## src/rtl/tc21073_sub_seq.sv

```systemverilog
`default_nettype none
// ============================================================================
// Module   : tc21073_sub_seq
// Purpose  : Byte-serial adder/subtractor. An NBYTES-wide add or subtract is
//            computed through a single 8-bit slice, one byte per cycle, LSB
//            first. Subtract is a + ~b + 1 (carry seeded with 1).
// Revision : 1.0 - initial release
// ----------------------------------------------------------------------------
// Ports
//   clk    in   rising-edge clock
//   rst_n  in   asynchronous active-low reset
//   start  in   begin an operation (accepted in IDLE or DONE only)
//   op     in   0 = a - b, 1 = a + b
//   a, b   in   operands, 8*NBYTES bits
//   busy   out  high during the NBYTES RUN cycles
//   done   out  one-cycle pulse, result valid
//   sum    out  result, 8*NBYTES bits
//   cout   out  final carry (subtract: 1 = no borrow)
//   ovf    out  two's-complement overflow
//   zero   out  sum is all zeros
// ============================================================================
module tc21073_sub_seq #(
  parameter int NBYTES = 4
) (
  input  logic                  clk,
  input  logic                  rst_n,
  input  logic                  start,
  input  logic                  op,
  input  logic [8*NBYTES-1:0]   a,
  input  logic [8*NBYTES-1:0]   b,
  output logic                  busy,
  output logic                  done,
  output logic [8*NBYTES-1:0]   sum,
  output logic                  cout,
  output logic                  ovf,
  output logic                  zero
);

  localparam int W    = 8 * NBYTES;
  localparam int IDXW = (NBYTES > 1) ? $clog2(NBYTES) : 1;
  localparam logic [IDXW-1:0] LAST_IDX = IDXW'(NBYTES - 1);

  typedef enum logic [1:0] {
    IDLE = 2'd0,
    RUN  = 2'd1,
    DONE = 2'd2
  } state_t;

  state_t          r_state;
  state_t          w_state_nxt;

  logic [W-1:0]    r_a;
  logic [W-1:0]    r_b;
  logic            r_op;
  logic [IDXW-1:0] r_idx;
  logic            r_carry;
  logic [W-1:0]    r_sum;
  logic            r_cout;
  logic            r_ovf;

  logic            w_accept;
  logic            w_last;
  logic [W-1:0]    w_a_sh;
  logic [W-1:0]    w_b_sh;
  logic [7:0]      w_a_byte;
  logic [7:0]      w_beff;
  logic [8:0]      w_slice;

  // Start is honoured whenever no operation is in flight.
  assign w_accept = start && (r_state != RUN);
  assign w_last   = (r_idx == LAST_IDX);

  // Current byte selected by shifting the latched operand down.
  assign w_a_sh   = r_a >> {r_idx, 3'b000};
  assign w_b_sh   = r_b >> {r_idx, 3'b000};
  assign w_a_byte = w_a_sh[7:0];
  assign w_beff   = r_op ? w_b_sh[7:0] : ~w_b_sh[7:0];
  assign w_slice  = {1'b0, w_a_byte} + {1'b0, w_beff} + {8'd0, r_carry};

  // --------------------------------------------------------------------------
  // FSM
  // --------------------------------------------------------------------------
  always_ff @(posedge clk or negedge rst_n) begin
    if (!rst_n) begin
      r_state <= IDLE;
    end else begin
      r_state <= w_state_nxt;
    end
  end

  always_comb begin
    w_state_nxt = r_state;
    busy        = 1'b0;
    done        = 1'b0;
    case (r_state)
      IDLE: begin
        if (start) w_state_nxt = RUN;
      end
      RUN: begin
        busy = 1'b1;
        if (w_last) w_state_nxt = DONE;
      end
      DONE: begin
        done        = 1'b1;
        // A start held in DONE chains straight into the next operation.
        w_state_nxt = start ? RUN : IDLE;
      end
      default: begin
        w_state_nxt = IDLE;
      end
    endcase
  end

  // --------------------------------------------------------------------------
  // Datapath
  // --------------------------------------------------------------------------
  always_ff @(posedge clk or negedge rst_n) begin
    if (!rst_n) begin
      r_a     <= '0;
      r_b     <= '0;
      r_op    <= 1'b0;
      r_idx   <= '0;
      r_carry <= 1'b0;
      r_sum   <= '0;
      r_cout  <= 1'b0;
      r_ovf   <= 1'b0;
    end else if (w_accept) begin
      r_a     <= a;
      r_b     <= b;
      r_op    <= op;
      r_idx   <= '0;
      // Subtract supplies the +1 of the two's complement through the carry.
      r_carry <= ~op;
    end else if (r_state == RUN) begin
      for (int i = 0; i < NBYTES; i++) begin
        if (r_idx == IDXW'(i)) r_sum[8*i +: 8] <= w_slice[7:0];
      end
      r_carry <= w_slice[8];
      r_idx   <= r_idx + IDXW'(1);
      if (w_last) begin
        r_cout <= w_slice[8];
        // Overflow: operands of equal sign give a result of the other sign.
        r_ovf  <= (w_a_byte[7] == w_beff[7]) && (w_slice[7] != w_a_byte[7]);
      end
    end
  end

  assign sum  = r_sum;
  assign cout = r_cout;
  assign ovf  = r_ovf;
  assign zero = (r_sum == '0);

endmodule
`default_nettype wire

```

## config.mk

```make
export PLATFORM = asap7
export DESIGN_NAME = tc21073_sub_seq
export DESIGN_NICKNAME = d
export VERILOG_FILES = /design/src/rtl/tc21073_sub_seq.sv
export SDC_FILE = /design/constraint.sdc
export NUM_CORES = 1
export LEC_CHECK = 0
export ABC_AREA = 1
export BUFFER_PORTS_ARGS = -buffer_cell BUFx2_ASAP7_75t_R
export CORE_UTILIZATION = 28
export CORNER = WC
export DETAILED_ROUTE_END_ITERATION = 6
export SKIP_LAST_GASP = 1
export SLEW_MARGIN = 20
export SYNTH_ARGS = -nofsm -noshare
export SYNTH_HDL_FRONTEND = slang
export SYNTH_SLANG_ARGS = --single-unit
```

## constraint.sdc

```tcl
# times in ps, capacitances in fF
create_clock -name clk -period 860 [get_ports clk]
set_input_delay 43 -clock clk [delete_from_list [all_inputs] [get_ports clk]]
set_output_delay 43 -clock clk [all_outputs]
set_load 10 [all_outputs]
```

==> flow_summary.json, run 1 <==
{
  "clock_path_buffers": 2,
  "track_usage_pct": 6.55,
  "status": "complete, no violations",
  "min_period_ps": 783,
  "power_density_nw_per_um2": 7940,
  "setup_viol": 0,
  "cts_tree": "done",
  "fill_cells": 1591,
  "cts_root_buf": "BUFx4",
  "cp-end-kind": "flop",
  "synth.area.top_cells": "DFFASRHQNx1 45%, AO21x1 8.2%, NOR2x1 7.8%, AOI21x1 5.3%, AND3x1 5.1%",
  "synth_cell_type_count": 36,
  "wl_m4_um": 180,
  "p_leak_nw": 973,
  "antenna_left": 0,
  "hpwlAfterDp_mm": 1.59,
  "critical_path.startpoint_type": "flop",
  "synth.avg_cell_area_sq_um": 0.138,
  "grt_pass1_wl_mm": 3.23,
  "core_area_sq_um": 311,
  "tns_ps": 0,
  "min-delay-start": "a[1]",
  "ff2ff_setup_slack_ps": 77,
  "hold_path_class": "in -> reg",
  "synth-seq-area-share_pct": 44.7,
  "crit_slowest_cell": "DFFASRHQNx1",
  "drc": 0,
  "diodes": 0,
  "io_pins": 105,
  "synth_warnings": 1,
  "gp_congestion": 0.540,
  "finalClockSkew_ps": 7.99,
  "timing.rr.end": "ovf$_DFFE_PN0P_",
  "cpLargestDelayFamily": "flip-flops",
  "drt-m2-wl_um": 876,
  "die_w_um": 19.8,
  "slew-limit-headroom_pct": 34.6,
  "path_cells": "NAND2x2 -> INVx3 -> AO221x1 -> XOR2x2 -> FAx1 -> INVx1 -> FAx1 -> INVx1 -> FAx1 -> INVx1 -> NAND3x1 -> AND2x2 -> AOI21x1 -> AOI21x1",
  "critPathMaxStageDelay_ps": 172,
  "drt-pass1-iter-count": 4,
  "rows": 65,
  "wl_m3_um": 957,
  "rsz0062_at_grt": "false",
  "io_buffers": 104,
  "first_global_vias": 6273,
  "wl_per_cell_um": 1.94,
  "reg2regPathDepth": 14,
  "clk_pin_slew_ps": 47,
  "drv_cap": 0,
  "num_vias": 6580,
  "dieArea_sq_um": 390,
  "cts_setup_buffers": 0,
  "post_cts_hold_buffer_count": 87,
  "viasPerCell": 6.20,
  "slew_viol_final": 0,
  "crit_fanout": 9,
  "yosys.area.top_type": "DFFASRHQNx1",
  "power_w": 0.000883,
  "drive_gt1_share_pct": 29.4,
  "cp_data_required_time_ps": 930,
  "finalNetCount": 997,
  "synth_top_area_share_pct": 44.7,
  "clkLatencyLatePin_ps": 100,
  "synth_area_sq_um": 88.3,
  "vdd_ir_drop_max_mv": 2.85,
  "path_buf_inv": 4,
  "min_to": "r_a[1]$_DFFE_PN0P_",
  "min_path_cells": 4,
  "crit_type": "reg -> reg",
  "die_h_um": 19.8,
  "reg2reg_from": "r_idx[0]$_DFFE_PN0P_",
  "yosys_register_bits": 104,
  "area_growth_pct": 26.0,
  "grt_overflow": 0,
  "worst_slew_pin_slew_ps": 209,
  "max_freq_mhz": 1280,
  "crit_arrival_ps": 853,
  "fin_crit_sh_pct": 91.0,
  "drt_iter0_drc": 158,
  "htreeDepth": 3,
  "start_util_pct": 28.4,
  "grt_max_degree": 62,
  "crit_path_start": "r_idx[0]$_DFFE_PN0P_",
  "finalWirelength_mm": 2.06,
  "cts_sinks": 104,
  "cts_buffers": 9,
  "syn_inst": 639,
  "hold_viol": 0
}
[per-layer routing]
layer | share of wire, % | track usage (%) | up-vias
M6 | 0 | 0 | 0
M3 | 46 | 12.7 | 329
M1 | - | - | 2543
M4 | 8.7 | 2.04 | 49
M2 | 43 | 16.0 | 3659
M7 | 0 | 0 | -
M5 | 2.2 | 1.23 | 0
[flip-flops by register name, indices dropped and copies added, names as in the netlist]
| name | count |
|---|---|
| r_state | 2 |
| ovf | 1 |
| r_idx | 2 |
| sum | 32 |
| r_carry | 1 |
| r_b | 32 |
| r_a | 32 |
| cout | 1 |
| r_op | 1 |
[cell usage after synthesis]
cell / n
AO21x1: 83
OA21x2: 8
INVx1: 101
NOR2x1: 79
AOI21x1: 40
OR3x1: 3
AO221x1: 4
AO22x1: 1
NAND2x1: 19
AOI22x1: 10
OAI21x1: 22
AND3x1: 51
TIEHIx1: 1
XOR2x2: 7
BUFx4f: 1
NAND3x2: 1
AND4x1: 9
INVx3: 3
NAND3x1: 10
BUFx3: 2
AND2x2: 9
NOR3x1: 1
DFFASRHQNx1: 104
AO32x1: 1
OR2x2: 2
AND5x1: 1
OAI22x1: 13
AO21x2: 1
NOR2x2: 7
FAx1: 3
INVx4: 1
BUFx12f: 3
INVx2: 5
NAND2x2: 6
BUFx6f: 2
BUFx2: 25
[per-stage QoR]
stage	cell area (sq um)	std cells	hold WS, ps	util, %	setup slack (ps)
CTS	110	1057	5.45	35.5	78.3
global placement	102	952	79.2	32.7	93.7
floorplan	92.8	742	14.8	-	133
detailed placement	102	954	79.4	32.8	87.9
global route	111	1061	2.76	35.8	46.7
finish	111	1061	11.1	35.8	77.4
[worst reg2reg max path: stages, from the launching register on]
cell	delay [ps]
DFFASRHQNx1	172
NAND2x2	82
INVx3	44
AO221x1	56
XOR2x2	45
FAx1	31
INVx1	26
FAx1	35
INVx1	37
FAx1	64
INVx1	39
NAND3x1	47
AND2x2	42
AOI21x1	15
AOI21x1	19
[area by class of cell]
type / count / area, sq um / area share, %
inverters: 110 / 5.04 / 4.54
multi-input cells: 391 / 40.6 / 36.5
clock buffers: 11 / 1.20 / 1.07
well taps: 130 / 3.79 / 3.41
repair buffers: 206 / 16.0 / 14.4
flip-flops and latches: 104 / 39.4 / 35.4
tie cells: 104 / 4.55 / 4.09
clock inverters: 5 / 0.671 / 0.603
[logic make-up after synthesis]
family,Yosys count,share of synthesized area (%)
AO/OA/AOI/OAI,183,22.2
AND/OR/NAND/NOR,198,21.8
adder cells (fa/ha/maj),3,0.694
buffers and inverters,143,9.30
flip-flops,104,44.7
other,1,0.0496
XOR/XNOR,7,1.27
[placed cells by master (no fill, tap or decap), types with 13 or more instances in the layout]
cell type    Yosys  routed
BUFx2           25     197
INVx1          101      99
NOR2x1          79      79
TIEHIx1          1     104
DFFASRHQNx1    104     104
OAI21x1         22      22
AND3x1          51      51
OAI22x1         13      13
NAND2x1         19      19
AO21x1          83      83
AOI21x1         40      40
[power by group]
part	internal, W	total [W]	switching (W)
Clock	0.0000222	0.0000610	0.0000388
Sequential	0.000193	0.000235	0.0000421
Combinational	0.000212	0.000587	0.000374
Total	0.000427	0.000883	0.000455
[worst max path at each step]
stage / endpoint / slack [ps] / cells past startpoint
2_1_floorplan: ovf$_DFFE_PN0P_ / 133 / 15
3_3_place_gp: ovf$_DFFE_PN0P_ / 94 / 14
3_5_place_dp: ovf$_DFFE_PN0P_ / 88 / 14
4_1_cts: ovf$_DFFE_PN0P_ / 78 / 14
5_1_grt: ovf$_DFFE_PN0P_ / 47 / 14
6_report: ovf$_DFFE_PN0P_ / 77 / 14
Power figures use the tool's default switching activity.
==> inputs of run 2 (changes only) <==
--- a/config.mk
+++ b/config.mk
@@ -5,7 +5,7 @@
 export SDC_FILE = /design/constraint.sdc
 export NUM_CORES = 1
 export LEC_CHECK = 0
-export ABC_AREA = 1
+export ABC_AREA = 0
 export BUFFER_PORTS_ARGS = -buffer_cell BUFx2_ASAP7_75t_R
 export CORE_UTILIZATION = 28
 export CORNER = WC
==> flow_summary.json, run 2 <==
{
  "crit_type": "reg -> reg",
  "drt-pass1-iter-count": 4,
  "rsz0062_at_grt": "false",
  "reg2reg_from": "r_idx[0]$_DFFE_PN0P_",
  "finalNetCount": 1014,
  "yosys.area.top_type": "DFFASRHQNx1",
  "drc": 0,
  "final_cell_mix": "242 x BUFx2, 104 x DFFASRHQNx1, 104 x TIEHIx1",
  "yosys_register_bits": 104,
  "dieArea_sq_um": 388,
  "gp_congestion": 0.555,
  "path_cells": "BUFx3 -> NAND2x1 -> OA211x2 -> AO21x1 -> FAx1 -> INVx1 -> FAx1 -> INVx1 -> FAx1 -> INVx1 -> OR5x1 -> NAND2x1 -> XNOR2x2 -> AO21x1",
  "min_to": "r_state[0]$_DFFE_PN0P_",
  "synth.area.top_cells": "DFFASRHQNx1 45%, AO21x1 9.8%, NOR2x1 7.7%, NAND2x1 3.4%, INVx1 3.2%",
  "drt_iter0_drc": 207,
  "cpLargestDelayFamily": "buffers and inverters",
  "finalWirelength_mm": 2.05,
  "synth_cell_type_count": 38,
  "max_freq_mhz": 1280,
  "crit_arrival_ps": 874,
  "synth-seq-area-share_pct": 44.9,
  "worst_slew_pin_slew_ps": 214,
  "htreeDepth": 3,
  "critical_path.startpoint_type": "flop",
  "first_global_vias": 6105,
  "grt_overflow": 0,
  "syn_inst": 616,
  "reg2regPathDepth": 14,
  "status": "complete, no violations",
  "hold_viol": 0,
  "core_area_sq_um": 310,
  "cp-end-kind": "flop",
  "crit_slowest_cell": "DFFASRHQNx1",
  "timing.rr.end": "sum[5]$_DFFE_PN0P_",
  "critPathMaxStageDelay_ps": 131,
  "wl_per_cell_um": 1.90,
  "drv_cap": 0,
  "synth_ff_type": "DFFASRHQNx1",
  "grt_max_degree": 67,
  "clock_path_buffers": 2,
  "die_h_um": 19.7,
  "cts_root_buf": "BUFx4",
  "clk_pin_slew_ps": 46,
  "synth.most_common_cell": "DFFASRHQNx1",
  "synth.avg_cell_area_sq_um": 0.142,
  "min_path_cells": 3,
  "drive_gt1_share_pct": 40.2,
  "synth_area_sq_um": 87.7,
  "grt_pass1_wl_mm": 3.20,
  "cts_buffers": 9,
  "min-delay-start": "start",
  "slew_viol_final": 0,
  "synth_warnings": 1,
  "fill_cells": 1532,
  "synth_top_area_share_pct": 44.9,
  "diodes": 0,
  "final_common_cell": "BUFx2",
  "rows": 65,
  "path_buf_inv": 4,
  "slew-limit-headroom_pct": 33.1,
  "finalClockSkew_ps": 8.11,
  "hpwlAfterDp_mm": 1.54,
  "area_growth_pct": 29.3,
  "track_usage_pct": 6.50,
  "cts_tree": "done",
  "io_buffers": 104,
  "ff2ff_setup_slack_ps": 80,
  "cp_data_required_time_ps": 954,
  "num_vias": 6730,
  "io_pins": 105,
  "tns_ps": 0,
  "hold_path_class": "in -> reg",
  "synth_common_cells": "104 x DFFASRHQNx1, 98 x AO21x1, 77 x NOR2x1",
  "crit_fanout": 27,
  "die_w_um": 19.7,
  "min_period_ps": 780,
  "setup_viol": 0,
  "clkLatencyLatePin_ps": 100,
  "fin_crit_sh_pct": 90.6,
  "start_util_pct": 28.3,
  "antenna_left": 0,
  "viasPerCell": 6.25,
  "cts_sinks": 104,
  "synthArstFlopShare_pct": 100
}
-- run 2: changes by cell type after synthesis, moves of 14 or more --
| cell | change |
|---|---|
| AND2x2 | +22 |
| AO21x1 | +15 |
| OA211x2 | +22 |
| NAND2x1 | +15 |
| INVx1 | -37 |
| AOI21x1 | -37 |
| OR2x2 | +14 |
| AND3x1 | -30 |
-- run 2: worst max path at each step --
stage,startpoint,endpoint,slack (ps),depth (start not counted)
floorplan,r_idx[0]$_DFFE_PN0P_,sum[5]$_DFFE_PN0P_,47,17
global placement,r_idx[0]$_DFFE_PN0P_,sum[13]$_DFFE_PN0P_,89,14
detailed placement,r_idx[0]$_DFFE_PN0P_,sum[13]$_DFFE_PN0P_,82,14
CTS,r_idx[0]$_DFFE_PN0P_,sum[5]$_DFFE_PN0P_,72,14
global route,r_idx[0]$_DFFE_PN0P_,sum[18]$_DFFE_PN0P_,35,12
finish,r_idx[0]$_DFFE_PN0P_,sum[5]$_DFFE_PN0P_,80,14
-- run 2: metal layers --
layer	track usage [%]	vias up	routed length (um)
M7	0	-	0
M4	2.12	52	190
M3	12.2	397	933
M2	16.2	3669	873
M6	0	0	0
M5	1.37	0	48
M1	-	2612	-
-- run 2: timing repair --
| item | CTS | global route |
|---|---|---|
| setup endpoints to repair | 0 | 0 |
| hold endpoints to repair | 106 | 2 |
| setup buffers | 0 | 0 |
| hold buffers | 134 | 1 |
-- run 2: cell families (layout without fill, tap and decap cells) --
logic type | Yosys count | count (layout) | share of synthesized area, %
and+or+nand+nor | 209 | 209 | 21.4
DFF | 104 | 104 | 44.9
xor gates and xnor gates | 13 | 13 | 2.39
other | 1 | 104 | 0.0499
buffers and inverters | 101 | 329 | 6.70
adders and majority gates | 4 | 4 | 0.848
AOI/OAI and AO/OA | 184 | 184 | 23.7
-- run 2: worst min-delay path: cells and delay by family --
kind	cells	cell delay, ps
AOI/OAI and AO/OA	1	35
buffers and inverters	2	61
-- run 2: metrics by stage --
step	area [sq um]	cells	setup slack, ps	utilization, %	hold WS (ps)
floorplan	92.2	719	46.7	-	14.8
global placement	102	927	88.9	32.8	68.3
detailed placement	102	927	81.8	32.8	68.8
CTS	113	1076	71.7	36.6	2.44
global route	113	1077	35.1	36.6	5.99
finish	113	1077	80.5	36.6	12.7
-- run 2: area by class of cell --
| class | count | area, sq um | share of cell area, % |
|---|---|---|---|
| Tap cell | 130 | 3.79 | 3.34 |
| Timing Repair Buffer | 249 | 18.4 | 16.2 |
| Clock buffer | 11 | 1.30 | 1.14 |
| Inverter | 65 | 2.89 | 2.55 |
| Sequential cell | 104 | 39.4 | 34.8 |
| Tie cell | 104 | 4.55 | 4.01 |
| Multi-Input combinational cell | 410 | 42.4 | 37.4 |
| Clock inverter | 4 | 0.656 | 0.579 |
Power of run 2 is not shown: default switching activity piles up to over one toggle a cycle in this logic, so the estimate is an artifact.
==> inputs of run 3 (changes only) <==
--- a/config.mk
+++ b/config.mk
@@ -7,9 +7,10 @@
 export LEC_CHECK = 0
 export ABC_AREA = 0
 export BUFFER_PORTS_ARGS = -buffer_cell BUFx2_ASAP7_75t_R
-export CORE_UTILIZATION = 28
+export CORE_UTILIZATION = 55
 export CORNER = WC
 export DETAILED_ROUTE_END_ITERATION = 6
+export PLACE_DENSITY = 0.79
 export SKIP_LAST_GASP = 1
 export SLEW_MARGIN = 20
 export SYNTH_ARGS = -nofsm -noshare
==> constraint.sdc (replaced) <==
# times in ps, capacitances in fF
create_clock -name clk -period 860 [get_ports clk]
set_input_delay 43 -clock clk [delete_from_list [all_inputs] [get_ports clk]]
set_output_delay 43 -clock clk [all_outputs]
set_load 2 [all_outputs]
==> flow_summary.json, run 3 (synthesis results as in run 2) <==
{
  "status": "complete, no violations",
  "wl_m4_um": 202,
  "viasPerCell": 6.60,
  "first_global_vias": 6455,
  "cts_tree": "done",
  "final_cell_mix": "246 x BUFx2, 104 x DFFASRHQNx1, 104 x TIEHIx1",
  "io_buffers": 104,
  "core_area_sq_um": 156,
  "path_cells": "BUFx2 -> NAND2x1 -> OA211x2 -> AO21x1 -> XNOR2x2 -> FAx1 -> INVx1 -> FAx1 -> INVx1 -> OR5x1 -> NAND2x1 -> XNOR2x2 -> AO21x1",
  "diodes": 0,
  "finalNetCount": 1015,
  "crit_fanout": 20,
  "finalWirelength_mm": 1.96,
  "antenna_left": 0,
  "crit_arrival_ps": 885,
  "drive_gt1_share_pct": 40.4,
  "wl_m3_mm": 1.02,
  "num_vias": 6873,
  "finalClockSkew_ps": 7.40,
  "cts_setup_buffers": 0,
  "cp_data_required_time_ps": 951,
  "drt-pass1-iter-count": 3,
  "cpLargestDelayFamily": "buffers and inverters",
  "min_period_ps": 794,
  "gp_congestion": 0.568,
  "fill_cells": 750,
  "slew-limit-headroom_pct": 28.2,
  "die_h_um": 14.6,
  "clkLatencyLatePin_ps": 97,
  "crit_slowest_cell": "DFFASRHQNx1",
  "wl_per_cell_um": 1.88,
  "hpwlAfterDp_mm": 1.40,
  "cts_root_buf": "BUFx4",
  "start_util_pct": 56.1,
  "grt_max_degree": 61,
  "critical_path.startpoint_type": "flop",
  "cts_sinks": 104,
  "fin_crit_sh_pct": 92.3,
  "grt_pass1_wl_mm": 3.12,
  "crit_type": "reg -> reg",
  "final_common_cell": "BUFx2",
  "max_freq_mhz": 1260,
  "die_w_um": 14.6,
  "rows": 46,
  "slew_viol_final": 0,
  "rsz0062_at_grt": "false",
  "hold_viol": 0,
  "routed.top_layer": "M5",
  "drv_cap": 0,
  "critPathMaxStageDelay_ps": 149,
  "setup_viol": 0,
  "clk_pin_slew_ps": 43,
  "grt_overflow": 0,
  "cts_buffers": 9,
  "drt-m2-wl_um": 671,
  "path_buf_inv": 3,
  "track_usage_pct": 11.3,
  "drt_iter0_drc": 203,
  "worst_slew_pin_slew_ps": 230,
  "htreeDepth": 3,
  "dieArea_sq_um": 214,
  "cp-end-kind": "flop",
  "io_pins": 105,
  "drc": 0,
  "clock_path_buffers": 2,
  "area_growth_pct": 28.2,
  "hold_path_class": "in -> async",
  "tns_ps": 0
}
## run 3: cell types whose count changed in the layout (fill, tap and decap cells not counted), sizes merged
cell     previous run  this run
BUF               260       265
INV                68        66
CKINVDC             1         0
## run 3: area by class of cell
type	count	area [sq um]	share of cell area (%)
inverters	65	2.89	2.57
clock inverters	1	0.0875	0.0778
tie cells	104	4.55	4.05
multi-input cells	410	42.4	37.7
repair buffers	250	18.7	16.6
flip-flops and latches	104	39.4	35.1
clock buffers	15	1.72	1.53
well taps	92	2.68	2.39
## run 3: worst register-to-register path: cells and delay by family (launching register included)
family / cells / stage delay (ps)
buf+inv: 3 / 168
flops: 1 / 149
simple gates: 3 / 141
compound gates: 3 / 125
xor+xnor: 2 / 114
fa+ha+maj: 2 / 91
## run 3: what timing repair did
item                                    in CTS  in global routing
endpoints found under the setup margin       0                  0
hold buffers                               133                  0
gates resized for setup                      0                  0
endpoints found under the hold margin      118                  0
## run 3: final timing paths
kind	start	end	slack (ps)	cells after the start
max	r_idx[0]$_DFFE_PN0P_	sum[29]$_DFFE_PN0P_	66	13
max in group asynchronous	rst_n	r_b[29]$_DFFE_PN0P_	661	6
min reg2reg	cout$_DFFE_PN0P_	cout$_DFFE_PN0P_	107	2
min	rst_n	sum[15]$_DFFE_PN0P_	6	3
max reg2reg	r_idx[0]$_DFFE_PN0P_	sum[29]$_DFFE_PN0P_	66	13
min in group clk	op	r_op$_DFFE_PN0P_	8	3
## run 3: per-layer routing
layer  vias to the layer above  track usage (%)
M1                        2616                -
M2                        3735             25.0
M3                         464             24.2
M4                          58             2.64
M5                           0             3.53
M6                           0                0
M7                           -                0
## run 3: per-stage QoR
step	instances	hold slack [ps]	utilization, %	cell area [sq um]	setup WS, ps
detailed placement	890	79.5	64.3	100	76.9
global route	1041	0.107	72.0	112	49.3
global placement	890	79.2	64.3	100	90.9
floorplan	719	14.8	-	92.2	46.7
finish	1041	6.00	72.0	112	66.5
CTS	1039	3.61	71.6	112	71.0
Power of run 3 is left out for the same reason.
